==> config.mk <==
export PLATFORM = asap7
export DESIGN_NAME = ad_spike_aer_merger_flat
export DESIGN_NICKNAME = d
export VERILOG_FILES = /design/src/rtl/ad_spike_aer_merger_if.sv /design/src/rtl/ad_spike_aer_merger.sv /design/src/flat_wrapper.sv
export SDC_FILE = /design/constraint.sdc
export NUM_CORES = 1
export LEC_CHECK = 0
export BUFFER_PORTS_ARGS = -buffer_cell BUFx2_ASAP7_75t_R
export CAP_MARGIN = 20
export CORE_ASPECT_RATIO = 1.4
export CORE_UTILIZATION = 45
export CORNER = TC
export CTS_BUF_LIST = BUFx4_ASAP7_75t_R
export CTS_CLUSTER_SIZE = 30
export DETAILED_ROUTE_END_ITERATION = 8
export PLACE_DENSITY_LB_ADDON = 0.15
export SLEW_MARGIN = 20
export SYNTH_ARGS = -nofsm -noshare
export SYNTH_HDL_FRONTEND = slang
export SYNTH_SLANG_ARGS = --single-unit
export TNS_END_PERCENT = 100
==> constraint.sdc <==
# times in ps, capacitances in fF
create_clock -name CLK -period 750 [get_ports CLK]
set_clock_uncertainty 20 [all_clocks]
set_input_delay 37.5 -clock CLK [delete_from_list [all_inputs] [get_ports CLK]]
set_output_delay 37.5 -clock CLK [all_outputs]
set_load 10 [all_outputs]
==> src/rtl/ad_spike_aer_merger_if.sv <==
// AER output link of the spike merger: 4-phase req/ack with address and payload.
interface ad_spike_aer_merger_if #(
    parameter int NEUR_W = 8
);
    logic              aer_req;
    logic              aer_ack;
    logic [NEUR_W+1:0] aer_addr;
    logic [5:0]        aer_payload;

    modport master (
        output aer_req,
        output aer_addr,
        output aer_payload,
        input  aer_ack
    );

    modport slave (
        input  aer_req,
        input  aer_addr,
        input  aer_payload,
        output aer_ack
    );
endinterface

==> src/rtl/ad_spike_aer_merger.sv <==
// Spike merger: captures the three per-update neuron spike outputs into
// per-channel FIFOs tagged with the neuron index, then serialises them
// round-robin onto a single 4-phase AER link.
//
// state    | meaning
// ---------+----------------------------------------------------------
// S_IDLE   | no request outstanding; grant next non-empty channel
// S_REQ    | aer_req high, addr/payload held, waiting for aer_ack=1
// S_ACKLO  | granted entry popped, waiting for aer_ack to return to 0
module ad_spike_aer_merger #(
    parameter int FIFO_DEPTH = 4,
    parameter int NEUR_W     = 8
) (
    input  logic              CLK,
    input  logic              RST,
    input  logic              in_valid,
    input  logic [NEUR_W-1:0] in_neur_idx,
    input  logic [6:0]        event_out1,
    input  logic [6:0]        event_out2,
    input  logic [6:0]        event_out3,
    output logic              stall,
    output logic [2:0]        overflow,
    input  logic              ovf_clr,
    ad_spike_aer_merger_if.master aer
);
    localparam int AW = $clog2(FIFO_DEPTH);
    localparam int EW = NEUR_W + 6;

    typedef enum logic [1:0] {S_IDLE, S_REQ, S_ACKLO} state_t;

    state_t            state_q, state_d;
    logic [6:0]        ev [3];
    logic [EW-1:0]     mem [3][FIFO_DEPTH];
    logic [AW-1:0]     wr_ptr [3];
    logic [AW-1:0]     rd_ptr [3];
    logic [AW:0]       count [3];
    logic [2:0]        full, empty, push_ok, drop, pop;
    logic [1:0]        rr_q, rr_d, gnt_q, gnt_d, sel;
    logic              sel_vld, load;
    logic [EW-1:0]     head;
    logic [NEUR_W+1:0] addr_q;
    logic [5:0]        pay_q;

    assign ev[0] = event_out1;
    assign ev[1] = event_out2;
    assign ev[2] = event_out3;

    // Fullness is taken from registered counts, so a same-cycle pop never frees a slot for a push.
    always_comb begin
        full    = '0;
        empty   = '0;
        push_ok = '0;
        drop    = '0;
        for (int k = 0; k < 3; k++) begin
            full[k]  = (count[k] == (AW+1)'(FIFO_DEPTH));
            empty[k] = (count[k] == '0);
            if (in_valid && ev[k][6]) begin
                if (full[k]) drop[k]    = 1'b1;
                else         push_ok[k] = 1'b1;
            end
        end
    end

    assign stall = |full;

    // Pick the first non-empty channel at or after the round-robin pointer.
    always_comb begin
        logic [2:0] c;
        c       = '0;
        sel_vld = 1'b0;
        sel     = rr_q;
        for (int i = 2; i >= 0; i--) begin
            c = {1'b0, rr_q} + 3'(i);
            if (c >= 3'd3) c = c - 3'd3;
            if (!empty[c]) begin
                sel_vld = 1'b1;
                sel     = c[1:0];
            end
        end
    end

    // Head entry of the selected channel.
    always_comb begin
        head = '0;
        for (int k = 0; k < 3; k++) begin
            if (sel == 2'(k)) head = mem[k][rd_ptr[k]];
        end
    end

    // Next-state, grant, pop and round-robin update.
    always_comb begin
        state_d = state_q;
        gnt_d   = gnt_q;
        rr_d    = rr_q;
        load    = 1'b0;
        pop     = '0;
        case (state_q)
            S_IDLE: begin
                if (sel_vld) begin
                    load    = 1'b1;
                    gnt_d   = sel;
                    state_d = S_REQ;
                end
            end
            S_REQ: begin
                if (aer.aer_ack) begin
                    pop     = 3'b001 << gnt_q;
                    rr_d    = (gnt_q == 2'd2) ? 2'd0 : gnt_q + 2'd1;
                    state_d = S_ACKLO;
                end
            end
            S_ACKLO: begin
                if (!aer.aer_ack) state_d = S_IDLE;
            end
            default: state_d = S_IDLE;
        endcase
    end

    // FSM state, grant, round-robin pointer and held link data.
    always_ff @(posedge CLK or posedge RST) begin
        if (RST) begin
            state_q <= S_IDLE;
            gnt_q   <= 2'd0;
            rr_q    <= 2'd0;
            addr_q  <= '0;
            pay_q   <= '0;
        end else begin
            state_q <= state_d;
            gnt_q   <= gnt_d;
            rr_q    <= rr_d;
            if (load) begin
                addr_q <= {sel + 2'd1, head[EW-1:6]};
                pay_q  <= head[5:0];
            end
        end
    end

    assign aer.aer_req     = (state_q == S_REQ);
    assign aer.aer_addr    = addr_q;
    assign aer.aer_payload = pay_q;

    // FIFO pointers and occupancy counts.
    always_ff @(posedge CLK or posedge RST) begin
        if (RST) begin
            for (int k = 0; k < 3; k++) begin
                wr_ptr[k] <= '0;
                rd_ptr[k] <= '0;
                count[k]  <= '0;
            end
        end else begin
            for (int k = 0; k < 3; k++) begin
                if (push_ok[k]) wr_ptr[k] <= wr_ptr[k] + 1'b1;
                if (pop[k])     rd_ptr[k] <= rd_ptr[k] + 1'b1;
                case ({push_ok[k], pop[k]})
                    2'b10:   count[k] <= count[k] + 1'b1;
                    2'b01:   count[k] <= count[k] - 1'b1;
                    default: count[k] <= count[k];
                endcase
            end
        end
    end

    // FIFO storage; contents are don't-care while empty, so no reset.
    always_ff @(posedge CLK) begin
        for (int k = 0; k < 3; k++) begin
            if (push_ok[k]) mem[k][wr_ptr[k]] <= {in_neur_idx, ev[k][5:0]};
        end
    end

    // Sticky drop flags; a drop in the clearing cycle keeps its flag set.
    always_ff @(posedge CLK or posedge RST) begin
        if (RST) overflow <= '0;
        else     overflow <= (overflow & ~{3{ovf_clr}}) | drop;
    end
endmodule

==> src/flat_wrapper.sv <==
// flat-port wrapper written by rule: the top's interface ports become plain ports
module ad_spike_aer_merger_flat 
#(
    parameter int FIFO_DEPTH = 4,
    parameter int NEUR_W     = 8
)
  (CLK, RST, in_valid, in_neur_idx, event_out1, event_out2, event_out3, stall, overflow, ovf_clr, aer_aer_req, aer_aer_addr, aer_aer_payload, aer_aer_ack);
  ad_spike_aer_merger_if #(.NEUR_W(NEUR_W)) aer_i ();
  input  logic CLK;
  input  logic RST;
  input  logic in_valid;
  input  logic [NEUR_W-1:0] in_neur_idx;
  input  logic [6:0] event_out1;
  input  logic [6:0] event_out2;
  input  logic [6:0] event_out3;
  output logic stall;
  output logic [2:0] overflow;
  input  logic ovf_clr;
  output wire logic [$bits(aer_i.aer_req)-1:0] aer_aer_req;
  output wire logic [$bits(aer_i.aer_addr)-1:0] aer_aer_addr;
  output wire logic [$bits(aer_i.aer_payload)-1:0] aer_aer_payload;
  input wire logic [$bits(aer_i.aer_ack)-1:0] aer_aer_ack;
  assign aer_aer_req = aer_i.aer_req;
  assign aer_aer_addr = aer_i.aer_addr;
  assign aer_aer_payload = aer_i.aer_payload;
  assign aer_i.aer_ack = aer_aer_ack;
  ad_spike_aer_merger #(.FIFO_DEPTH(FIFO_DEPTH), .NEUR_W(NEUR_W)) u_core (.CLK(CLK), .RST(RST), .in_valid(in_valid), .in_neur_idx(in_neur_idx), .event_out1(event_out1), .event_out2(event_out2), .event_out3(event_out3), .stall(stall), .overflow(overflow), .ovf_clr(ovf_clr), .aer(aer_i));
endmodule
==> flow_metrics.env, run 1 <==
export IMPL_critical_path_max_stage_delay_ps=150
export IMPL_fp_row_count=79
export IMPL_cp_arrival_ps=485
export IMPL_fmax_ghz=2.38
export IMPL_cap_violations=0
export IMPL_grt_max_degree=58
export IMPL_synth_top_flop_cell="DFFHQNx1"
export IMPL_place_congestion=0.529
export IMPL_synth_top_cell_area_share=0.332
export IMPL_cp_required_ps=815
export IMPL_io_pin_count=55
export IMPL_drt_total_wl_um=3190
export IMPL_min_period_ps=420
export IMPL_ant_nets=0
export IMPL_p_int_mw=1.26
export IMPL_area_growth_pct=14.5
export IMPL_hold_viol=0
export IMPL_drt_vias_per_instance=6.74
export IMPL_initial_utilization=0.453
export IMPL_yosys_warnings=2
export IMPL_seq_power_share=0.402
export IMPL_grt_first_pass_wirelength_um=4950
export IMPL_critPathMaxFanout=32
export IMPL_first_iter_violations=215
export IMPL_insertion_delay_ps=93
export IMPL_nFillCells=1767
export IMPL_cts_num_sinks=214
export IMPL_cts_resized_gates=0
export IMPL_finalCritPeriodShare=0.560
export IMPL_overflow=0
export IMPL_grt_usage=0.0945
export IMPL_synth_top_cell_by_area="DFFHQNx1"
export IMPL_avgSynthCellArea_um2=0.130
export IMPL_leakage_nw=128
export IMPL_synthTopCellsByArea="DFFHQNx1 (33%), AO21x1 (16%), DFFASRHQNx1 (12%)"
export IMPL_nNetsFinal=1374
export IMPL_clkPwrFrac=0.132
export IMPL_setup_viol=0
export IMPL_irDropWorstVdd_v=0.00451
export IMPL_swShare=0.365
export IMPL_ys_top_cells_by_count="AO21x1 (262), NOR2x1 (173), DFFHQNx1 (168), INVx1 (127), NAND2x1 (67)"
export IMPL_yosys_cell_types_count=35
export IMPL_regArea_um2=66.4
export IMPL_core_region_area_um2=326
export IMPL_synth_most_common_cell="AO21x1"
export IMPL_post_cts_setup_buffer_count=0
export IMPL_async_flop_share=0.215
export IMPL_root_buffer="BUFx4"
export IMPL_die_y_um=23.4
export IMPL_status="finished clean"
export IMPL_multiInputGateArea_um2=67.8
export IMPL_syn_inst=1135
export IMPL_holdCritPathClass="input pin to register"
export IMPL_drt_pass1_iterations=4
export IMPL_tns_ps=0
export IMPL_maxSlewHeadroom=0.290
export IMPL_path_delay_family="flip-flops"
export IMPL_wl_per_cell_um=2.10
export IMPL_dp_hpwl_um=1950
export IMPL_cp_end_kind="register"
export IMPL_layout_drive_gt1_share=0.289
export IMPL_path_clk_slew_ps=19
export IMPL_switchingPower_mw=0.726
export IMPL_cts_tree="done"
export IMPL_design_die_area_um2=406
export IMPL_grt_pass1_vias=9289
export IMPL_critPathBufInv=1
export IMPL_critPathKind="register to register"
export IMPL_power_density_nw_per_um2=11800
export IMPL_ys_ff_latch=214
export IMPL_port_buffers=54
export IMPL_preCtsSetupSlack_ps=342
export IMPL_worst_slack_ps=330
export IMPL_drcViolationCount=0
export IMPL_numCtsBuffers=38
export IMPL_p_comb_frac=0.466
export IMPL_fin_cells=1520
export IMPL_slowest_stage="DFFASRHQNx1"
export IMPL_clock_path_buffers=3
export IMPL_ys_seq_area_frac=0.450
export IMPL_worst_pin_slew_ps=227
export IMPL_num_vias=10200
export IMPL_rsz0062_at_grt="no"
export IMPL_crit_chain="BUFx3 -> NAND2x1 -> OA211x2 -> AO21x1 -> AO222x2 -> OA21x2"
export IMPL_die_w_um=17.3
export IMPL_diodes=0
export IMPL_htree_levels=2
export IMPL_synth_area_um2=148
export IMPL_worstSetupStartpointType="register"
export IMPL_slew_viol_final=0
export IMPL_dpl_cell_count=1312
[placed cells by master, fill, tap and decap left out, types with 5 or more instances in the layout]
cell type	Yosys	layout
AO21x1	262	262
BUFx2	52	188
NOR2x1	173	173
DFFHQNx1	168	168
INVx1	127	126
NAND2x1	67	67
BUFx4	0	61
DFFASRHQNx1	46	46
TIEHIx1	1	46
OA211x2	44	44
AND4x1	39	39
OA21x2	23	23
XNOR2x2	18	18
BUFx6f	12	16
AO222x2	14	14
AND2x2	12	12
AND3x1	11	11
OR3x1	8	8
OAI21x1	6	6
BUFx3	17	5
[layout make-up]
type                       instances  area share
multi-input combinational        704       0.401
sequential                       214       0.393
timing repair buffer             209      0.0974
clock buffer                      61      0.0368
inverter                         127      0.0329
tap                              158      0.0272
tie                               46      0.0119
clock inverter                     1    0.000345
[per-layer routing]
| layer | GRT usage | wire (um) | vias up |
|---|---|---|---|
| M7 | 0 | 0 | - |
| M4 | 0.0226 | 238 | 61 |
| M3 | 0.198 | 1610 | 404 |
| M5 | 0.0207 | 73 | 0 |
| M6 | 0 | 0 | 0 |
| M2 | 0.219 | 1270 | 5629 |
| M1 | - | - | 4151 |
[cell families after synthesis]
family,share of synthesized area
AO/OA/AOI/OAI,0.235
AND/OR/NAND/NOR,0.200
buffers and inverters,0.0915
flip-flops,0.450
XOR/XNOR,0.0228
adder cells (fa/ha/maj),0.000987
other,0.000296
[timing repair]
action	CTS	global route
hold endpoints to repair	220	3
hold buffers	132	2
endpoints found under the setup margin	0	0
[per-stage QoR]
stage           util  hold WS [ps]  instance area (um2)  power (mW)
4_1_cts        0.513         0.791                  167        1.99
5_1_grt        0.519        0.0510                  169        2.06
2_1_floorplan      -          25.7                  150        1.62
3_5_place_dp   0.464          37.4                  151        1.70
6_report       0.519          6.75                  169        1.99
3_3_place_gp   0.462          36.9                  151        1.69
[path summary, 6_finish.rpt]
path / slack (ps) / end / from / cells after the start
max: 330 / u_core.aer.aer_addr[3] / u_core.rd_ptr[1] / 6
min: 7 / u_core.overflow[0] / in_valid / 5
max reg2reg: 330 / u_core.aer.aer_addr[3] / u_core.rd_ptr[1] / 6
min reg2reg: 37 / u_core.aer.aer_addr[9] / u_core.aer.aer_addr[9] / 1
max in group asynchronous: 636 / u_core.state_q[1] / RST / 5
min in group asynchronous: 16 / u_core.count[5] / RST / 5
[registers in the layout, summed over array words and instances, names as in the netlist]
register	count
u_core.rd_ptr	6
u_core.count	9
u_core.aer.aer_payload	6
u_core.overflow	3
u_core.gnt_q	2
u_core.wr_ptr	6
u_core.mem	168
u_core.aer.aer_addr	10
u_core.rr_q	2
u_core.state_q	2
[power groups by stage]
stage          Clock (mW)  Sequential [mW]  Combinational (mW)
2_1_floorplan           0            0.773               0.846
3_3_place_gp            0            0.812               0.881
3_5_place_dp            0            0.811               0.889
4_1_cts             0.267            0.799               0.921
5_1_grt             0.280            0.811               0.972
6_report            0.262            0.799               0.926
[worst register-to-register path, stage by stage (launching register included)]
cell and delay, ps:
DFFASRHQNx1 150, BUFx3 91, NAND2x1 26, OA211x2 39, AO21x1 23, AO222x2 41, OA21x2 24
Note: power is estimated with default switching activity, not from simulation.
==> run 2, diff against run 1 <==
==> constraint.sdc (replaced) <==
# times in ps, capacitances in fF
create_clock -name CLK -period 420 [get_ports CLK]
set_clock_uncertainty 20 [all_clocks]
set_input_delay 21 -clock CLK [delete_from_list [all_inputs] [get_ports CLK]]
set_output_delay 21 -clock CLK [all_outputs]
set_load 10 [all_outputs]
==> flow_metrics.env, run 2 (synthesis results as in run 1) <==
export IMPL_status="finished, violations left"
export IMPL_violations="hold timing"
export IMPL_path_clk_slew_ps=19
export IMPL_first_iter_violations=228
export IMPL_root_buffer="BUFx4"
export IMPL_grt_pass1_vias=9503
export IMPL_num_vias=10400
export IMPL_layout_common_cells="AO21x1 (262), BUFx2 (227), NOR2x1 (173)"
export IMPL_critPathMaxFanout=28
export IMPL_grt_max_degree=58
export IMPL_initial_utilization=0.453
export IMPL_cts_tree="done"
export IMPL_r2r_setup_slack_ps=52
export IMPL_htree_levels=2
export IMPL_worstSetupStartpointType="register"
export IMPL_nNetsFinal=1416
export IMPL_cp_arrival_ps=434
export IMPL_overflow=0
export IMPL_grt_first_pass_wirelength_um=4870
export IMPL_power_density_nw_per_um2=20800
export IMPL_rsz0062_at_grt="no"
export IMPL_drt_pass1_iterations=4
export IMPL_grt_usage=0.0921
export IMPL_tns_ps=0
export IMPL_hold_slack_ps=-1.17
export IMPL_design_die_area_um2=406
export IMPL_critPathLaunch="u_core.count[0]"
export IMPL_largest_register_ff_count=168
export IMPL_multiInputGateArea_um2=67.8
export IMPL_core_region_area_um2=326
export IMPL_regArea_um2=66.4
export IMPL_wl_per_cell_um=1.99
export IMPL_layout_drive_gt1_share=0.311
export IMPL_r2r_end="u_core.mem[0][161]"
export IMPL_irDropWorstVdd_v=0.00799
export IMPL_min_period_ps=368
export IMPL_place_congestion=0.551
export IMPL_port_buffers=54
export IMPL_insertion_delay_ps=94
export IMPL_critPathKind="register to register"
export IMPL_io_pin_count=55
export IMPL_drt_vias_per_instance=6.67
export IMPL_r2r_cells=7
export IMPL_fp_row_count=79
export IMPL_worst_slack_ps=52.1
export IMPL_cp_end_kind="register"
export IMPL_die_y_um=23.4
export IMPL_leakage_nw=129
export IMPL_nFillCells=1791
export IMPL_maxSlewHeadroom=0.290
export IMPL_hold_viol=1
export IMPL_finalCritPeriodShare=0.876
export IMPL_cap_violations=0
export IMPL_setup_viol=0
export IMPL_cts_num_sinks=214
export IMPL_die_w_um=17.3
export IMPL_preCtsSetupSlack_ps=80.3
export IMPL_numCtsBuffers=38
export IMPL_drt_total_wl_um=3110
export IMPL_fmax_ghz=2.72
export IMPL_worst_pin_slew_ps=227
export IMPL_drcViolationCount=0
export IMPL_slew_viol_final=0
export IMPL_ant_nets=0
export IMPL_diodes=0
export IMPL_clock_path_buffers=3
export IMPL_cts_resized_gates=0
export IMPL_holdCritPathClass="input pin to asynchronous set/reset pin"
export IMPL_area_growth_pct=16.2
export IMPL_final_common_cell="AO21x1"
export IMPL_r2r_start="u_core.count[0]"
export IMPL_cp_required_ps=486
export IMPL_dp_hpwl_um=1930
run 2: through the flow:
| stage | cells | power [mW] | hold slack, ps | util | area [um2] |
|---|---|---|---|---|---|
| after global placement | 1327 | 3.04 | 30.2 | 0.468 | 153 |
| after detailed placement | 1327 | 3.05 | 30.4 | 0.468 | 153 |
| final | 1563 | 3.58 | -1.17 | 0.527 | 172 |
| after CTS | 1558 | 3.58 | 0.0120 | 0.525 | 171 |
| after floorplan | 1180 | 2.89 | 9.20 | - | 150 |
| after global routing | 1563 | 3.71 | 1.69 | 0.527 | 172 |
run 2: cell type report:
type                    count  share of cell area
multi-input cells         704               0.395
clock buffers              62              0.0369
clock inverters             1            0.000340
tie cells                  46              0.0117
flip-flops and latches    214               0.387
well taps                 158              0.0268
inverters                 127              0.0324
repair buffers            251               0.110
run 2: how the worst max path moves through the flow:
stage	cells past startpoint	end
floorplan	7	u_core.mem[0][91]
global placement	5	u_core.mem[0][133]
detailed placement	6	u_core.mem[0][132]
CTS	7	u_core.mem[0][161]
global route	7	u_core.mem[0][161]
finish	7	u_core.mem[0][161]
run 2: per-layer routing:
metal  track usage  vias to the layer above  wire length [um]
M2           0.209                     5713              1220
M1               -                     4236                 -
M5          0.0198                        0                71
M4          0.0232                       68               230
M3           0.196                      404              1580
M7               0                        -                 0
M6               0                        0                 0
run 2: worst max-delay path: stages (launching register included):
cell and delay [ps]:
DFFASRHQNx1 85, NAND2x1 41, OA21x2 58, AND3x1 33
BUFx3 47, NOR2x1 21, AO21x1 25, BUFx2 19
run 2: report_power, final:
part	switching, mW	leakage (nW)	internal [mW]	total (mW)
combinational	0.853	74.6	0.858	1.71
sequential	0.239	46.8	1.16	1.39
clock	0.213	7.45	0.261	0.474
run 2: repair_timing:
action,in CTS,in global routing
setup buffers,0,0
hold buffers,168,5
hold endpoints to repair,233,7
==> run 3, diff against run 2 <==
--- a/config.mk
+++ b/config.mk
@@ -8,6 +8,7 @@
 export BUFFER_PORTS_ARGS = -buffer_cell BUFx2_ASAP7_75t_R
 export CAP_MARGIN = 20
 export CORE_ASPECT_RATIO = 1.4
+export CORE_MARGIN = 0.5
 export CORE_UTILIZATION = 45
 export CORNER = TC
 export CTS_BUF_LIST = BUFx4_ASAP7_75t_R
==> constraint.sdc (replaced) <==
# times in ps, capacitances in fF
create_clock -name CLK -period 420 [get_ports CLK]
set_clock_uncertainty 20 [all_clocks]
set_input_delay 0 -clock CLK [delete_from_list [all_inputs] [get_ports CLK]]
set_output_delay 0 -clock CLK [all_outputs]
set_load 10 [all_outputs]
==> flow_metrics.env, run 3 (synthesis results as in run 1) <==
export IMPL_worstSetupStartpointType="register"
export IMPL_io_pin_count=55
export IMPL_die_y_um=22.4
export IMPL_initial_utilization=0.455
export IMPL_root_buffer="BUFx4"
export IMPL_leakage_nw=130
export IMPL_power_density_nw_per_um2=20400
export IMPL_grt_pass1_vias=9791
export IMPL_htree_levels=2
export IMPL_p_int_mw=2.25
export IMPL_worst_pin_slew_ps=212
export IMPL_post_cts_setup_buffer_count=0
export IMPL_clock_path_buffers=3
export IMPL_hold_viol=0
export IMPL_p_comb_frac=0.484
export IMPL_cp_required_ps=487
export IMPL_critPathMaxFanout=26
export IMPL_fp_row_count=79
export IMPL_irDropWorstVdd_v=0.00796
export IMPL_drcViolationCount=0
export IMPL_rsz0062_at_grt="no"
export IMPL_slew_viol_final=0
export IMPL_clkPwrFrac=0.124
export IMPL_drt_pass1_iterations=4
export IMPL_die_w_um=16.3
export IMPL_grt_max_degree=58
export IMPL_grt_first_pass_wirelength_um=4920
export IMPL_totalPowerFinal_mw=3.54
export IMPL_setup_viol=0
export IMPL_layout_drive_gt1_share=0.324
export IMPL_critPathKind="register to register"
export IMPL_port_buffers=54
export IMPL_drt_total_wl_um=3140
export IMPL_switchingPower_mw=1.30
export IMPL_finalCritPeriodShare=0.877
export IMPL_cp_arrival_ps=436
export IMPL_path_clk_slew_ps=19
export IMPL_cap_violations=0
export IMPL_cts_tree="done"
export IMPL_cts_num_sinks=214
export IMPL_wl_per_cell_um=1.97
export IMPL_min_period_ps=368
export IMPL_place_congestion=0.540
export IMPL_grt_usage=0.104
export IMPL_fin_util=0.534
export IMPL_numCtsBuffers=37
export IMPL_maxSlewHeadroom=0.339
export IMPL_tns_ps=0
export IMPL_first_iter_violations=215
export IMPL_seq_power_share=0.393
export IMPL_largest_register_ff_count=168
export IMPL_num_vias=10600
export IMPL_design_die_area_um2=366
export IMPL_status="finished clean"
export IMPL_overflow=0
export IMPL_ant_nets=0
export IMPL_diodes=0
export IMPL_core_region_area_um2=325
export IMPL_drt_vias_per_instance=6.69
export IMPL_swShare=0.366
export IMPL_insertion_delay_ps=92
export IMPL_nNetsFinal=1449
export IMPL_layout_common_cells="BUFx2 (264), AO21x1 (262), NOR2x1 (173)"
export IMPL_cp_end_kind="register"
export IMPL_nFillCells=1726
export IMPL_cts_resized_gates=0
export IMPL_area_growth_pct=17.3
export IMPL_holdCritPathClass="input pin to asynchronous set/reset pin"
export IMPL_final_common_cell="BUFx2"
export IMPL_fmax_ghz=2.71
export IMPL_dp_hpwl_um=1900
[run 3: final cells by class]
type	instances	area (um2)	share of cell area
clock buffers	55	5.61	0.0324
well taps	158	4.61	0.0266
tie cells	46	2.01	0.0116
repair buffers	285	21.3	0.123
multi-input cells	704	67.8	0.391
flip-flops and latches	214	66.4	0.383
inverters	127	5.57	0.0321
[run 3: final timing paths]
kind / end / start / depth (start not counted) / slack (ps)
setup / recovery: u_core.mem[0][75] / u_core.count[3] / 7 / 52
hold / removal: u_core.overflow[1] / RST / 6 / 1
setup reg to reg: u_core.mem[0][75] / u_core.count[3] / 7 / 52
hold reg to reg: u_core.aer.aer_addr[9] / u_core.aer.aer_addr[9] / 1 / 38
max in group asynchronous: u_core.wr_ptr[5] / RST / 6 / 328
min in group CLK: u_core.mem[0][26] / in_neur_idx[6] / 6 / 5
[run 3: power groups by stage]
stage	logic [mW]	clock network [mW]	registers [mW]
after floorplan	1.51	0	1.38
after global routing	1.79	0.467	1.41
after detailed placement	1.63	0	1.41
final	1.71	0.438	1.39
after CTS	1.71	0.445	1.39
after global placement	1.62	0	1.41
[run 3: repair_timing]
item	CTS	global route
hold buffers	208	2
setup endpoints to repair	0	0
endpoints found under the hold margin	242	3
[run 3: metal layers]
layer,vias to the layer above,global-route usage,wire length [um]
M1,4295,-,-
M4,69,0.0193,206
M5,0,0.0212,62
M6,0,0,0
M7,-,0,0
M3,379,0.226,1640
M2,5884,0.239,1230
[run 3: through the flow]
| step | setup slack, ps | std cells | hold WS, ps | instance area [um2] |
|---|---|---|---|---|
| 2_1_floorplan | 107 | 1180 | -11.8 | 150 |
| 3_3_place_gp | 80.9 | 1324 | 9.10 | 152 |
| 3_5_place_dp | 75.7 | 1324 | 9.09 | 152 |
| 4_1_cts | 55.4 | 1587 | 0.127 | 173 |
| 5_1_grt | 39.9 | 1589 | -0.0891 | 173 |
| 6_report | 51.6 | 1589 | 1.44 | 173 |
[run 3: worst max-delay path: stages (launching register included)]
cell and delay, ps:
DFFASRHQNx1 82, NAND2x1 39, OA21x2 58, AND3x1 41
BUFx3 53, NOR2x1 20, AO21x1 24, BUFx2 19
